--- config.mk ---
export PLATFORM = asap7
export DESIGN_NAME = dino_score_keeper_flat
export DESIGN_NICKNAME = d
export VERILOG_FILES = /design/src/rtl/dino_score_keeper_pkg.sv /design/src/rtl/dino_score_keeper_if.sv /design/src/rtl/dino_score_keeper_bcd_digit_counter.sv /design/src/rtl/dino_score_keeper.sv /design/src/flat_wrapper.sv
export SDC_FILE = /design/constraint.sdc
export NUM_CORES = 1
export LEC_CHECK = 0
export ABC_AREA = 1
export BUFFER_PORTS_ARGS = -buffer_cell BUFx3_ASAP7_75t_R
export CORE_ASPECT_RATIO = 1.1
export CORE_MARGIN = 1.5
export CORE_UTILIZATION = 61
export CORNER = TC
export CTS_BUF_LIST = BUFx2_ASAP7_75t_R
export DETAILED_ROUTE_END_ITERATION = 16
export GPL_ROUTABILITY_DRIVEN = 1
export PLACE_DENSITY = 0.84
export SLEW_MARGIN = 20
export SYNTH_ARGS = -nofsm -noshare
export SYNTH_HDL_FRONTEND = slang
export SYNTH_SLANG_ARGS = --single-unit
--- constraint.sdc ---
# times in ps, capacitances in fF
create_clock -name clk -period 523 [get_ports clk]
set_clock_uncertainty 10 [all_clocks]
set_input_delay 52.3 -clock clk [delete_from_list [all_inputs] [get_ports clk]]
set_output_delay 52.3 -clock clk [all_outputs]
set_load 1 [all_outputs]
--- src/rtl/dino_score_keeper_pkg.sv ---
// rtl/dino_score_keeper_pkg.sv - shared types and constants for the dino score keeper
package dino_score_pkg;

  localparam int         BCD_W   = 4;
  localparam logic [3:0] BCD_MAX = 4'd9;

  typedef enum logic [1:0] {
    IDLE = 2'd0,
    RUN  = 2'd1,
    OVER = 2'd2
  } state_e;

endpackage

--- src/rtl/dino_score_keeper_if.sv ---
// rtl/dino_score_keeper_if.sv - game strobes in, score/display/sound signals out
interface dino_score_keeper_if #(
  parameter int NUM_DIGITS = 4
);

  logic                    game_start;
  logic                    game_over;
  logic                    game_tick;
  logic [4*NUM_DIGITS-1:0] score;
  logic [4*NUM_DIGITS-1:0] hi_score;
  logic                    running;
  logic                    new_hi;
  logic                    saturated;
  logic                    score_pulse;

  modport master (
    output game_start, game_over, game_tick,
    input  score, hi_score, running, new_hi, saturated, score_pulse
  );

  modport slave (
    input  game_start, game_over, game_tick,
    output score, hi_score, running, new_hi, saturated, score_pulse
  );

endinterface

--- src/rtl/dino_score_keeper_bcd_digit_counter.sv ---
// rtl/dino_score_keeper_bcd_digit_counter.sv - one BCD digit, wraps 9 -> 0 with carry out
module bcd_digit_counter
  import dino_score_pkg::*;
(
  input  logic             clk,
  input  logic             rst_n,
  input  logic             clr,
  input  logic             inc,
  output logic [BCD_W-1:0] q,
  output logic             carry
);

  logic [BCD_W-1:0] q_q;
  logic [BCD_W-1:0] q_d;

  always_comb begin
    q_d = q_q;
    if (clr) begin
      q_d = '0;
    end else if (inc) begin
      q_d = (q_q == BCD_MAX) ? '0 : q_q + 4'd1;
    end
  end

  always_ff @(posedge clk or negedge rst_n) begin
    if (!rst_n) begin
      q_q <= '0;
    end else begin
      q_q <= q_d;
    end
  end

  assign q     = q_q;
  assign carry = inc & (q_q == BCD_MAX);

endmodule

--- src/rtl/dino_score_keeper.sv ---
// rtl/dino_score_keeper.sv - BCD score, tick prescaler, game FSM and session high score
module dino_score_keeper
  import dino_score_pkg::*;
#(
  parameter int NUM_DIGITS      = 4,
  parameter int TICKS_PER_POINT = 6
) (
  input  logic                clk,
  input  logic                rst_n,
  dino_score_keeper_if.slave  bus
);

  localparam int               SCORE_W  = BCD_W * NUM_DIGITS;
  localparam int               CNT_W    = $clog2(TICKS_PER_POINT + 1);
  localparam logic [CNT_W-1:0] CNT_LAST = CNT_W'(TICKS_PER_POINT - 1);

  state_e             state_q, state_d;
  logic [CNT_W-1:0]   tick_cnt_q, tick_cnt_d;
  logic [SCORE_W-1:0] hi_score_q, hi_score_d;
  logic               new_hi_q, new_hi_d;
  logic               saturated_q, saturated_d;
  logic               score_pulse_q, score_pulse_d;
  logic               running_q, running_d;
  logic               start_prev_q, over_prev_q, tick_prev_q;

  logic               start_edge, over_edge, tick_edge;
  logic               score_clr, point_due, all_nines;
  logic [SCORE_W-1:0] score_w;
  logic [NUM_DIGITS-1:0] digit_inc, digit_carry, digit_is_max;
  logic               unused_top_carry;

  assign start_edge = bus.game_start & ~start_prev_q;
  assign over_edge  = bus.game_over  & ~over_prev_q;
  assign tick_edge  = bus.game_tick  & ~tick_prev_q;

  // Increment is gated before the chain so all-nines holds instead of wrapping.
  assign all_nines        = &digit_is_max;
  assign unused_top_carry = digit_carry[NUM_DIGITS-1];

  genvar g;
  generate
    for (g = 0; g < NUM_DIGITS; g++) begin : g_digit
      if (g == 0) begin : g_lsd
        assign digit_inc[g] = point_due & ~all_nines;
      end else begin : g_upper
        assign digit_inc[g] = digit_carry[g-1];
      end
      assign digit_is_max[g] = (score_w[g*BCD_W +: BCD_W] == BCD_MAX);

      bcd_digit_counter u_digit (
        .clk   (clk),
        .rst_n (rst_n),
        .clr   (score_clr),
        .inc   (digit_inc[g]),
        .q     (score_w[g*BCD_W +: BCD_W]),
        .carry (digit_carry[g])
      );
    end
  endgenerate

  always_comb begin
    state_d       = state_q;
    tick_cnt_d    = tick_cnt_q;
    hi_score_d    = hi_score_q;
    new_hi_d      = new_hi_q;
    saturated_d   = saturated_q;
    score_pulse_d = 1'b0;
    score_clr     = 1'b0;
    point_due     = 1'b0;

    case (state_q)
      IDLE, OVER: begin
        if (start_edge) begin
          state_d     = RUN;
          score_clr   = 1'b1;
          tick_cnt_d  = '0;
          saturated_d = 1'b0;
          new_hi_d    = 1'b0;
        end
      end
      RUN: begin
        // Over takes priority: a coincident tick or start is dropped.
        if (over_edge) begin
          state_d = OVER;
          if (score_w > hi_score_q) begin
            hi_score_d = score_w;
            new_hi_d   = 1'b1;
          end else begin
            new_hi_d   = 1'b0;
          end
        end else if (tick_edge) begin
          if (tick_cnt_q == CNT_LAST) begin
            tick_cnt_d = '0;
            point_due  = 1'b1;
            if (all_nines) begin
              saturated_d = 1'b1;
            end else begin
              score_pulse_d = 1'b1;
            end
          end else begin
            tick_cnt_d = tick_cnt_q + 1'b1;
          end
        end
      end
      default: begin
        state_d = IDLE;
      end
    endcase

    running_d = (state_d == RUN);
  end

  always_ff @(posedge clk or negedge rst_n) begin
    if (!rst_n) begin
      state_q       <= IDLE;
      tick_cnt_q    <= '0;
      hi_score_q    <= '0;
      new_hi_q      <= 1'b0;
      saturated_q   <= 1'b0;
      score_pulse_q <= 1'b0;
      running_q     <= 1'b0;
      start_prev_q  <= 1'b0;
      over_prev_q   <= 1'b0;
      tick_prev_q   <= 1'b0;
    end else begin
      state_q       <= state_d;
      tick_cnt_q    <= tick_cnt_d;
      hi_score_q    <= hi_score_d;
      new_hi_q      <= new_hi_d;
      saturated_q   <= saturated_d;
      score_pulse_q <= score_pulse_d;
      running_q     <= running_d;
      start_prev_q  <= bus.game_start;
      over_prev_q   <= bus.game_over;
      tick_prev_q   <= bus.game_tick;
    end
  end

  assign bus.score       = score_w;
  assign bus.hi_score    = hi_score_q;
  assign bus.running     = running_q;
  assign bus.new_hi      = new_hi_q;
  assign bus.saturated   = saturated_q;
  assign bus.score_pulse = score_pulse_q;

endmodule

--- src/flat_wrapper.sv ---
// flat-port wrapper written by rule: the top's interface ports become plain ports
module dino_score_keeper_flat import dino_score_pkg::*;
#(
  parameter int NUM_DIGITS      = 4,
  parameter int TICKS_PER_POINT = 6
)
  (clk, rst_n, bus_game_start, bus_game_over, bus_game_tick, bus_score, bus_hi_score, bus_running, bus_new_hi, bus_saturated, bus_score_pulse);
  dino_score_keeper_if #(.NUM_DIGITS(NUM_DIGITS)) bus_i ();
  input  logic clk;
  input  logic rst_n;
  input wire logic [$bits(bus_i.game_start)-1:0] bus_game_start;
  input wire logic [$bits(bus_i.game_over)-1:0] bus_game_over;
  input wire logic [$bits(bus_i.game_tick)-1:0] bus_game_tick;
  output wire logic [$bits(bus_i.score)-1:0] bus_score;
  output wire logic [$bits(bus_i.hi_score)-1:0] bus_hi_score;
  output wire logic [$bits(bus_i.running)-1:0] bus_running;
  output wire logic [$bits(bus_i.new_hi)-1:0] bus_new_hi;
  output wire logic [$bits(bus_i.saturated)-1:0] bus_saturated;
  output wire logic [$bits(bus_i.score_pulse)-1:0] bus_score_pulse;
  assign bus_i.game_start = bus_game_start;
  assign bus_i.game_over = bus_game_over;
  assign bus_i.game_tick = bus_game_tick;
  assign bus_score = bus_i.score;
  assign bus_hi_score = bus_i.hi_score;
  assign bus_running = bus_i.running;
  assign bus_new_hi = bus_i.new_hi;
  assign bus_saturated = bus_i.saturated;
  assign bus_score_pulse = bus_i.score_pulse;
  dino_score_keeper #(.NUM_DIGITS(NUM_DIGITS), .TICKS_PER_POINT(TICKS_PER_POINT)) u_core (.clk(clk), .rst_n(rst_n), .bus(bus_i));
endmodule
==> flow_summary.yaml, run 1 <==
power_and_ir_drop:
  power_w: 0.000627
  ir_drop_mv: 4.37
  powerDensity_nw_per_um2: 11400
  p_leak_nw: 42.4
finish:
  antennaDiodeCount: 0
  multi_input_area_sq_um: 27.2
  seq_area_sq_um: 16.3
  nFillCells: 449
  final_cell_count_no_fill: 505
  utilization_pct: 70.4
  nets: 442
  syn_to_final_growth_pct: 12.9
  drive_above_1_share_pct: 30.9
cts:
  cts_sinks: 43
  tritoncts: "done"
  cts_setup_buffers: 0
  cts_made_buffers: 5
  clkTransAtPathRegs_ps: 39
  cts_max_level: 2
  clock_latency_ps: 55
  cts_resized: 0
  cts_buffer_depth: 2
  hold_buffers: 6
  cts_root_buf: "BUFx2"
route:
  ant_nets: 0
  vias: 3066
  wl_per_cell_um: 1.67
  drt_iter0_drc: 43
  vias_per_cell: 6.07
  first_pass_iters: 2
  finalWirelength_um: 842
  drc: 0
grt:
  grt_max_degree: 44
  grt_use_total_pct: 7.75
  grt_pass1_vias: 3010
  globalRouteOverflowTotal: 0
  grt_pass1_wl_mm: 1.44
setup_path:
  endpoint_kind: "flip-flop"
  critPathRequiredTime_ps: 549
  r2r-start: "u_core.g_digit[3].u_digit.q[0]$_DFFE_PN0P_"
  timing.rr.end: "u_core.bus.hi_score[14]$_DFFE_PN0P_"
  slowest_stage: "DFFASRHQNx1"
  cp-endpoint: "u_core.bus.hi_score[14]$_DFFE_PN0P_"
  critPathLaunchType: "flip-flop"
  reg2reg_depth: 10
  critPathLaunch: "u_core.g_digit[3].u_digit.q[0]$_DFFE_PN0P_"
  slowest_delay_ps: 100
  reg2reg_slack_ps: 125
  crit_type: "reg2reg"
  worstPathArrival_ps: 424
  crit_path_cell_trace: "XOR2x1, NOR2x1, AND2x4, NAND2x2, INVx2, NAND2x1, AOI21x1, BUFx3, NAND3x1, NAND2x2"
  crit_fanout: 9
  crit_top_cell: "NAND2x2"
floorplanning:
  initial_core_util_pct: 62.4
  io_pins: 41
  die_area_sq_um: 142
  core_sq_um: 77.8
  fp-row-count: 34
  die_height_um: 12.4
  die_w_um: 11.5
logic_synthesis:
  seq_area_frac_synth_pct: 33.6
  synth.distinct_cells: 33
  synth_warnings: 1
  syn-cell-area_sq_um: 48.6
  ys_seq_elements: 43
  ys.flop_type: "DFFASRHQNx1"
  netlist_instances: 357
  avgSynthCellArea_sq_um: 0.136
  synthArstFlopShare_pct: 100
sta:
  slew_viol_final: 0
  tightest_slew_ps: 176
  slew_headroom_pct: 45.0
  hold_viol_final: 0
  rsz0062_at_grt: "false"
  max_freq_mhz: 2510
  finalCritPeriodShare_pct: 76.1
  setup_slack_ps: 125
  setup_viol: 0
  setup_tns_ps: 0
  period_minus_slack_ps: 398
place:
  post-place-ws_ps: 128
  place.gp.congestion: 0.543
  placedCellCount: 491
  dp_hpwl_um: 657
  port_buffers: 40
outcome:
  outcome: "completed"
worst_hold_path:
  hold_path.class: "in2async"
flow_run:
  maxCapViolCount: 0
## metal layers
layer | track usage (%) | wire [um] | vias up
M1 | - | - | 1214
M2 | 16.1 | 280 | 1682
M3 | 17.4 | 464 | 145
M4 | 1.89 | 72 | 25
M5 | 1.92 | 24 | 0
M6 | 0 | 0 | 0
M7 | 0 | 0 | -
## state kept, by name, summed over array words and instances (netlist names)
name,flops
u_core.bus.hi_score,16
u_core.g_digit.u_digit.q,16
u_core.tick_cnt_q,3
u_core.state_q,2
u_core.bus.new_hi,1
u_core.bus.saturated,1
u_core.bus.score_pulse,1
u_core.over_prev_q,1
u_core.start_prev_q,1
u_core.tick_prev_q,1
## where the power goes
part	switching (W)	total, W	leakage (nW)	internal (W)
registers	0.0000450	0.000159	6.54	0.000114
clock network	0.0000310	0.0000435	0.486	0.0000125
logic	0.000262	0.000424	35.4	0.000162
## cells by family after synthesis
logic type | count (synthesis) | share of synthesized area, %
compound gates | 65 | 14.9
other cells | 1 | 0.0901
flops | 43 | 33.6
simple gates | 147 | 31.4
buf+inv | 72 | 10.4
fa+ha+maj | 1 | 0.270
xor+xnor | 28 | 9.46
## worst min-delay path by stage
| stage | from | to | slack, ps | depth (start not counted) |
|---|---|---|---|---|
| after detailed placement | bus_game_start | u_core.start_prev_q$_DFF_PN0_ | 48 | 1 |
| after CTS | rst_n | u_core.bus.hi_score[3]$_DFFE_PN0P_ | 0.5 | 1 |
| final | rst_n | u_core.bus.hi_score[1]$_DFFE_PN0P_ | 11 | 2 |
| after global routing | bus_game_start | u_core.start_prev_q$_DFF_PN0_ | 11 | 3 |
| after global placement | bus_game_start | u_core.start_prev_q$_DFF_PN0_ | 48 | 1 |
| after floorplan | rst_n | u_core.bus.hi_score[0]$_DFFE_PN0P_ | 21 | 0 |
## cells in the mapped netlist, types with 2 or more instances
cell type     n  area [sq um]
NAND2x1      50          4.37
DFFASRHQNx1  43          16.3
OAI21x1      37          4.32
NOR2x1       35          3.06
INVx1        32          1.40
INVx2        18          1.05
NAND3x1      17          2.73
XOR2x2       14          2.25
NAND2x2      13          1.90
AOI21x1      11          1.28
AND3x1        9         0.787
BUFx6f        9          1.31
OA21x2        9         0.919
AO21x1        8         0.700
OR3x1         8         0.700
XNOR2x2       7          1.12
NOR2x2        4         0.583
XNOR2x1       4         0.700
AND2x2        3         0.262
BUFx2         3         0.219
BUFx3         3         0.262
OR2x2         3         0.262
XOR2x1        3         0.525
AND4x1        2         0.204
AND4x2        2         0.233
INVx3         2         0.146
INVx4         2         0.175
## worst max-delay path, delay by kind of cell (launching register included)
| kind | cells | cell delay (ps) |
|---|---|---|
| AND/OR/NAND/NOR | 6 | 99 |
| XOR/XNOR | 1 | 42 |
| buffers and inverters | 2 | 65 |
| AO/OA/AOI/OAI | 1 | 57 |
| flip-flops | 1 | 100 |
## area by class of cell
cell class | instances | share of cell area [%]
Inverter | 55 | 5.24
Tie cell | 43 | 3.43
Sequential cell | 43 | 29.7
Multi-Input combinational cell | 241 | 49.6
Clock buffer | 6 | 0.798
Tap cell | 68 | 3.62
Clock inverter | 1 | 0.133
Timing Repair Buffer | 48 | 7.47
## layout by cell type (no fill, tap or decap), drive strengths merged
master     count
AND2           4
AND3           9
AND4           4
AO21           8
AOI21         11
BUF           54
DFFASRHQN     43
INV           56
MAJ            1
NAND2         63
NAND3         17
NOR2          39
OA21           9
OAI21         37
OR2            3
OR3            8
TIEHI         43
XNOR2         11
XOR2          17
## metrics by stage
stage	hold slack, ps	instance area [sq um]
after floorplan	21.1	50.4
final	10.8	54.8
after CTS	0.539	54.7
after global routing	11.2	54.8
after detailed placement	47.7	53.8
after global placement	47.6	53.8
Note: power is estimated with default switching activity, not from simulation.
==> run 2: changes to the inputs <==
- CORE_UTILIZATION: 61 -> 55
- PLACE_DENSITY: 0.84 -> 0.8
- clock period: 523 -> 340 ps (I/O delays scaled with it)
==> flow_summary.yaml, run 2 (synthesized netlist as in run 1, its figures left out) <==
sta:
  max_freq_mhz: 3080
  setup_tns_ps: 0
  finalCritPeriodShare_pct: 95.6
  timing.hold.ws_ps: 11.1
  period_minus_slack_ps: 325
  setup_viol: 0
  slew_headroom_pct: 70.0
  hold_viol_final: 0
  tightest_slew_ps: 95.9
  rsz0062_at_grt: "false"
  setup_slack_ps: 15.0
  slew_viol_final: 0
setup_path:
  endpoint_kind: "flip-flop"
  worstPathArrival_ps: 354
  crit_top_cell: "AOI21x1"
  critPathRequiredTime_ps: 369
  crit_fanout: 6
  slowest_stage: "DFFASRHQNx1"
  crit_type: "reg2reg"
  slowest_delay_ps: 87
  critPathLaunchType: "flip-flop"
  crit_path_cell_trace: "INVx2, BUFx3, NOR2x1, AOI21x1, AOI21x1, OAI21x1, NAND2x1, AOI21x1, BUFx3, NAND3x1, NAND2x2"
place:
  dp_hpwl_um: 691
  post-place-ws_ps: 25.2
  port_buffers: 40
  postPlaceCellArea_sq_um: 55.6
  placedCellCount: 514
  place.gp.congestion: 0.588
finish:
  seq_area_sq_um: 16.3
  final_common_cell: "BUFx3"
  final_cell_mix: "BUFx3, NAND2x1, DFFASRHQNx1, TIEHIx1, OAI21x1"
  design_area_sq_um: 57.1
  drive_above_1_share_pct: 34.8
  nFillCells: 478
  nets: 467
  final_cell_count_no_fill: 535
  antennaDiodeCount: 0
  multi_input_area_sq_um: 27.2
  syn_to_final_growth_pct: 17.7
grt:
  grt_max_degree: 28
  globalRouteOverflowTotal: 0
  grt_pass1_vias: 3173
  grt_pass1_wl_mm: 1.49
  grt_use_total_pct: 7.44
route:
  ant_nets: 0
  route.m3.wl_um: 478
  m4_length_um: 64
  vias: 3211
  wl_m2_um: 314
  finalWirelength_um: 875
  first_pass_iters: 3
  drt_iter0_drc: 58
  drc: 0
  routed.top_layer: "M5"
  wl_per_cell_um: 1.64
  vias_per_cell: 6.00
floorplanning:
  die_height_um: 12.9
  die_w_um: 12.0
  initial_core_util_pct: 56.1
  die_area_sq_um: 154
  fp-row-count: 36
  core_sq_um: 86.6
  io_pins: 41
cts:
  cts_made_buffers: 5
  cts_sinks: 43
  clkTransAtPathRegs_ps: 42
  cts_buffer_depth: 2
  cts_max_level: 2
  cts_setup_buffers: 0
  clock_latency_ps: 56
  tritoncts: "done"
  cts_root_buf: "BUFx2"
flow_run:
  maxCapViolCount: 0
outcome:
  outcome: "completed"
power_and_ir_drop:
  powerDensity_nw_per_um2: 18200
  p_leak_nw: 46.0
  ir_drop_mv: 4.96
worst_hold_path:
  hold_path.class: "in2reg"
==> run 2: changes by cell type in the layout (fill, tap and decap cells not counted), sizes merged <==
cell	change
INV	+2
BUF	+24
==> run 2: what timing repair did <==
action / 4_1_cts / 5_1_grt
hold buffers: 13 / 0
endpoints found under the hold margin: 48 / 0
resized for setup: 0 / 0
==> run 2: cell type report <==
type | instances | share of cell area, %
tie | 43 | 3.29
tap | 72 | 3.67
timing repair buffer | 73 | 10.9
inverter | 55 | 5.03
multi-input combinational | 241 | 47.6
clock buffer | 5 | 0.638
clock inverter | 3 | 0.332
sequential | 43 | 28.5
==> run 2: per-layer routing <==
layer / vias up / global-route usage (%)
M3: 137 / 16.6
M1: 1261 / -
M5: 0 / 1.41
M6: 0 / 0
M7: - / 0
M4: 28 / 1.81
M2: 1785 / 16.1
==> run 2: critical path, delay by kind of cell (launching register included) <==
family | cells | cell delay, ps
AO/OA/AOI/OAI | 4 | 70
AND/OR/NAND/NOR | 4 | 57
flip-flops | 1 | 87
buffers and inverters | 3 | 79
==> run 2: final timing paths <==
check	start	endpoint	slack, ps	cells past startpoint
worst max-delay path	u_core.g_digit[0].u_digit.q[3]$_DFFE_PN0P_	u_core.bus.hi_score[15]$_DFFE_PN0P_	15	11
worst min-delay path	bus_game_start	u_core.start_prev_q$_DFF_PN0_	11	4
worst max register to register	u_core.g_digit[0].u_digit.q[3]$_DFFE_PN0P_	u_core.bus.hi_score[15]$_DFFE_PN0P_	15	11
worst min register to register	u_core.g_digit[3].u_digit.q[3]$_DFFE_PN0P_	u_core.g_digit[3].u_digit.q[3]$_DFFE_PN0P_	55	1
max in group asynchronous	rst_n	u_core.bus.hi_score[15]$_DFFE_PN0P_	218	5
min in group asynchronous	rst_n	u_core.bus.hi_score[2]$_DFFE_PN0P_	12	4
==> run 2: report_power, final <==
group	leakage [nW]	internal [W]	switching [W]
clock	0.520	0.0000179	0.0000512
combinational	38.9	0.000305	0.000429
sequential	6.54	0.000175	0.0000610
total	46.0	0.000498	0.000542
==> run 2: through the flow <==
step / utilization, % / power, W
after floorplan: - / 0.000869
after global placement: 64.2 / 0.000965
after detailed placement: 64.2 / 0.000975
after CTS: 66.0 / 0.00104
after global routing: 66.0 / 0.00109
final: 66.0 / 0.00104
==> run 3: changes to the inputs <==
- RECOVER_POWER: unset -> 50
- clock period: 340 -> 260 ps (I/O delays scaled with it)
==> flow_summary.yaml, run 3 (synthesized netlist as in run 1, its figures left out) <==
outcome:
  outcome: "finished with violations"
  failed_checks: "setup timing"
cts:
  cts_sinks: 43
  clkTransAtPathRegs_ps: 48
  cts_buffer_depth: 2
  cts_root_buf: "BUFx2"
  cts_made_buffers: 5
  cts_max_level: 2
  clock_latency_ps: 59
  tritoncts: "done"
sta:
  slew_headroom_pct: 38.7
  slew_viol_final: 0
  period_minus_slack_ps: 311
  timing.hold.ws_ps: 19.1
  tightest_slew_ps: 196
  rsz0062_at_grt: "true"
  finalCritPeriodShare_pct: 119
  hold_viol_final: 0
  max_freq_mhz: 3220
  setup_slack_ps: -50.6
  setup_viol: 35
floorplanning:
  die_w_um: 12.0
  io_pins: 41
  core_sq_um: 86.6
  initial_core_util_pct: 56.1
  fp-row-count: 36
  die_area_sq_um: 154
  die_height_um: 12.9
setup_path:
  crit_type: "reg2reg"
  worstPathArrival_ps: 340
  critPathRequiredTime_ps: 289
  crit_fanout: 8
  critPathLaunchType: "flip-flop"
  endpoint_kind: "flip-flop"
worst_hold_path:
  hold_path.class: "in2reg"
power_and_ir_drop:
  powerDensity_nw_per_um2: 24000
  ir_drop_mv: 10.3
  p_sw_share_pct: 48.5
  clockPowerShare_pct: 6.1
  switchingPower_w: 0.000777
  power_w: 0.00160
  p_seq_share_pct: 17.9
  internal-power_w: 0.000825
  combPwrFrac_pct: 76.1
  p_leak_nw: 64.4
finish:
  final_cell_count_no_fill: 627
  final_cell_mix: "BUFx3, NAND2x1, DFFASRHQNx1, TIEHIx1, OAI21x1"
  final_common_cell: "BUFx3"
  syn_to_final_growth_pct: 37.2
  antennaDiodeCount: 0
  nets: 559
  drive_above_1_share_pct: 47.4
route:
  ant_nets: 0
  drt_iter0_drc: 43
  route.m3.wl_um: 563
  finalWirelength_mm: 1.01
  wl_m2_um: 359
  wl_per_cell_um: 1.61
  vias: 3632
  first_pass_iters: 3
  m4_length_um: 71
  vias_per_cell: 5.79
  drc: 0
grt:
  m4_usage_pct: 1.84
  grt_pass1_vias: 3583
  busiest_layer: "M3"
  grt_max_degree: 44
  grt_use_m3_pct: 18.9
  grt_pass1_wl_mm: 1.69
  globalRouteOverflowTotal: 0
  grt.m2_usage_pct: 18.2
  grt_use_total_pct: 8.35
place:
  dp_hpwl_um: 779
  placedCellCount: 589
  port_buffers: 40
  place.gp.congestion: 0.546
flow_run:
  maxCapViolCount: 0
run 3: changes by cell type in the layout (fill, tap and decap cells not counted), moves of 3 or more:
cell    change
BUFx6f     +13
INVx1       -3
BUFx3      +72
BUFx2       +5
INVx3       +3
INVx2       -3
run 3: power by group through the flow:
| stage | clock [W] | combinational, W | sequential (W) |
|---|---|---|---|
| 2_1_floorplan | 0 | 0.000856 | 0.000293 |
| 3_3_place_gp | 0 | 0.00116 | 0.000293 |
| 3_5_place_dp | 0 | 0.00117 | 0.000295 |
| 4_1_cts | 0.0000979 | 0.00121 | 0.000287 |
| 5_1_grt | 0.000103 | 0.00127 | 0.000291 |
| 6_report | 0.0000971 | 0.00122 | 0.000286 |
run 3: metal layers:
layer	vias to the layer above	share of wire (%)
M7	-	0
M6	0	0
M5	0	1.7
M4	33	7.0
M3	166	56
M2	1987	36
M1	1446	-
run 3: worst paths after layout:
| path | from | end | slack [ps] | cells past startpoint |
|---|---|---|---|---|
| setup / recovery | u_core.g_digit[2].u_digit.q[3]$_DFFE_PN0P_ | u_core.bus.hi_score[11]$_DFFE_PN0P_ | -51 | 9 |
| hold / removal | bus_game_start | u_core.start_prev_q$_DFF_PN0_ | 19 | 5 |
| setup reg to reg | u_core.g_digit[2].u_digit.q[3]$_DFFE_PN0P_ | u_core.bus.hi_score[11]$_DFFE_PN0P_ | -51 | 9 |
| hold reg to reg | u_core.bus.saturated$_DFFE_PN0P_ | u_core.bus.saturated$_DFFE_PN0P_ | 60 | 2 |
| max in group asynchronous | rst_n | u_core.bus.hi_score[10]$_DFFE_PN0P_ | 178 | 3 |
| min in group asynchronous | rst_n | u_core.bus.hi_score[7]$_DFFE_PN0P_ | 22 | 3 |
run 3: cell type report:
class | instances | area (sq um)
Tie cell | 43 | 1.88
Clock buffer | 5 | 0.365
Clock inverter | 3 | 0.248
Fill cell | 418 | 20.0
Inverter | 55 | 3.02
Timing Repair Buffer | 165 | 15.0
Multi-Input combinational cell | 241 | 27.7
Sequential cell | 43 | 16.3
Tap cell | 72 | 2.10
run 3: stage by stage:
stage	utilization, %	setup TNS [ps]	instance area (sq um)	setup WS [ps]
2_1_floorplan	-	-1147	50.7	-51.1
3_3_place_gp	72.7	-1034	63.0	-37.8
3_5_place_dp	72.7	-1171	63.0	-41.5
4_1_cts	76.4	-1280	66.2	-49.7
5_1_grt	76.9	-1688	66.6	-61.4
6_report	76.9	-1379	66.6	-50.6
run 3: critical path, cell delays in order, from the launching register on:
cell and delay [ps]:
DFFASRHQNx1 81, XOR2x2 45, OR2x6 24, NOR2x2 11, NAND2x2 17, NOR2x1 15
AOI21x1 21, BUFx6f 29, NAND3x1 17, NAND2x2 15
run 3: repair_timing:
| action | 4_1_cts | 5_1_grt |
|---|---|---|
| resized for setup | 13 | 7 |
| endpoints found under the hold margin | 47 | 1 |
| cloned | 0 | 0 |
| hold buffers | 13 | 1 |
| pin swaps | 20 | 12 |
| endpoints found under the setup margin | 35 | 39 |
| setup buffers | 15 | 3 |
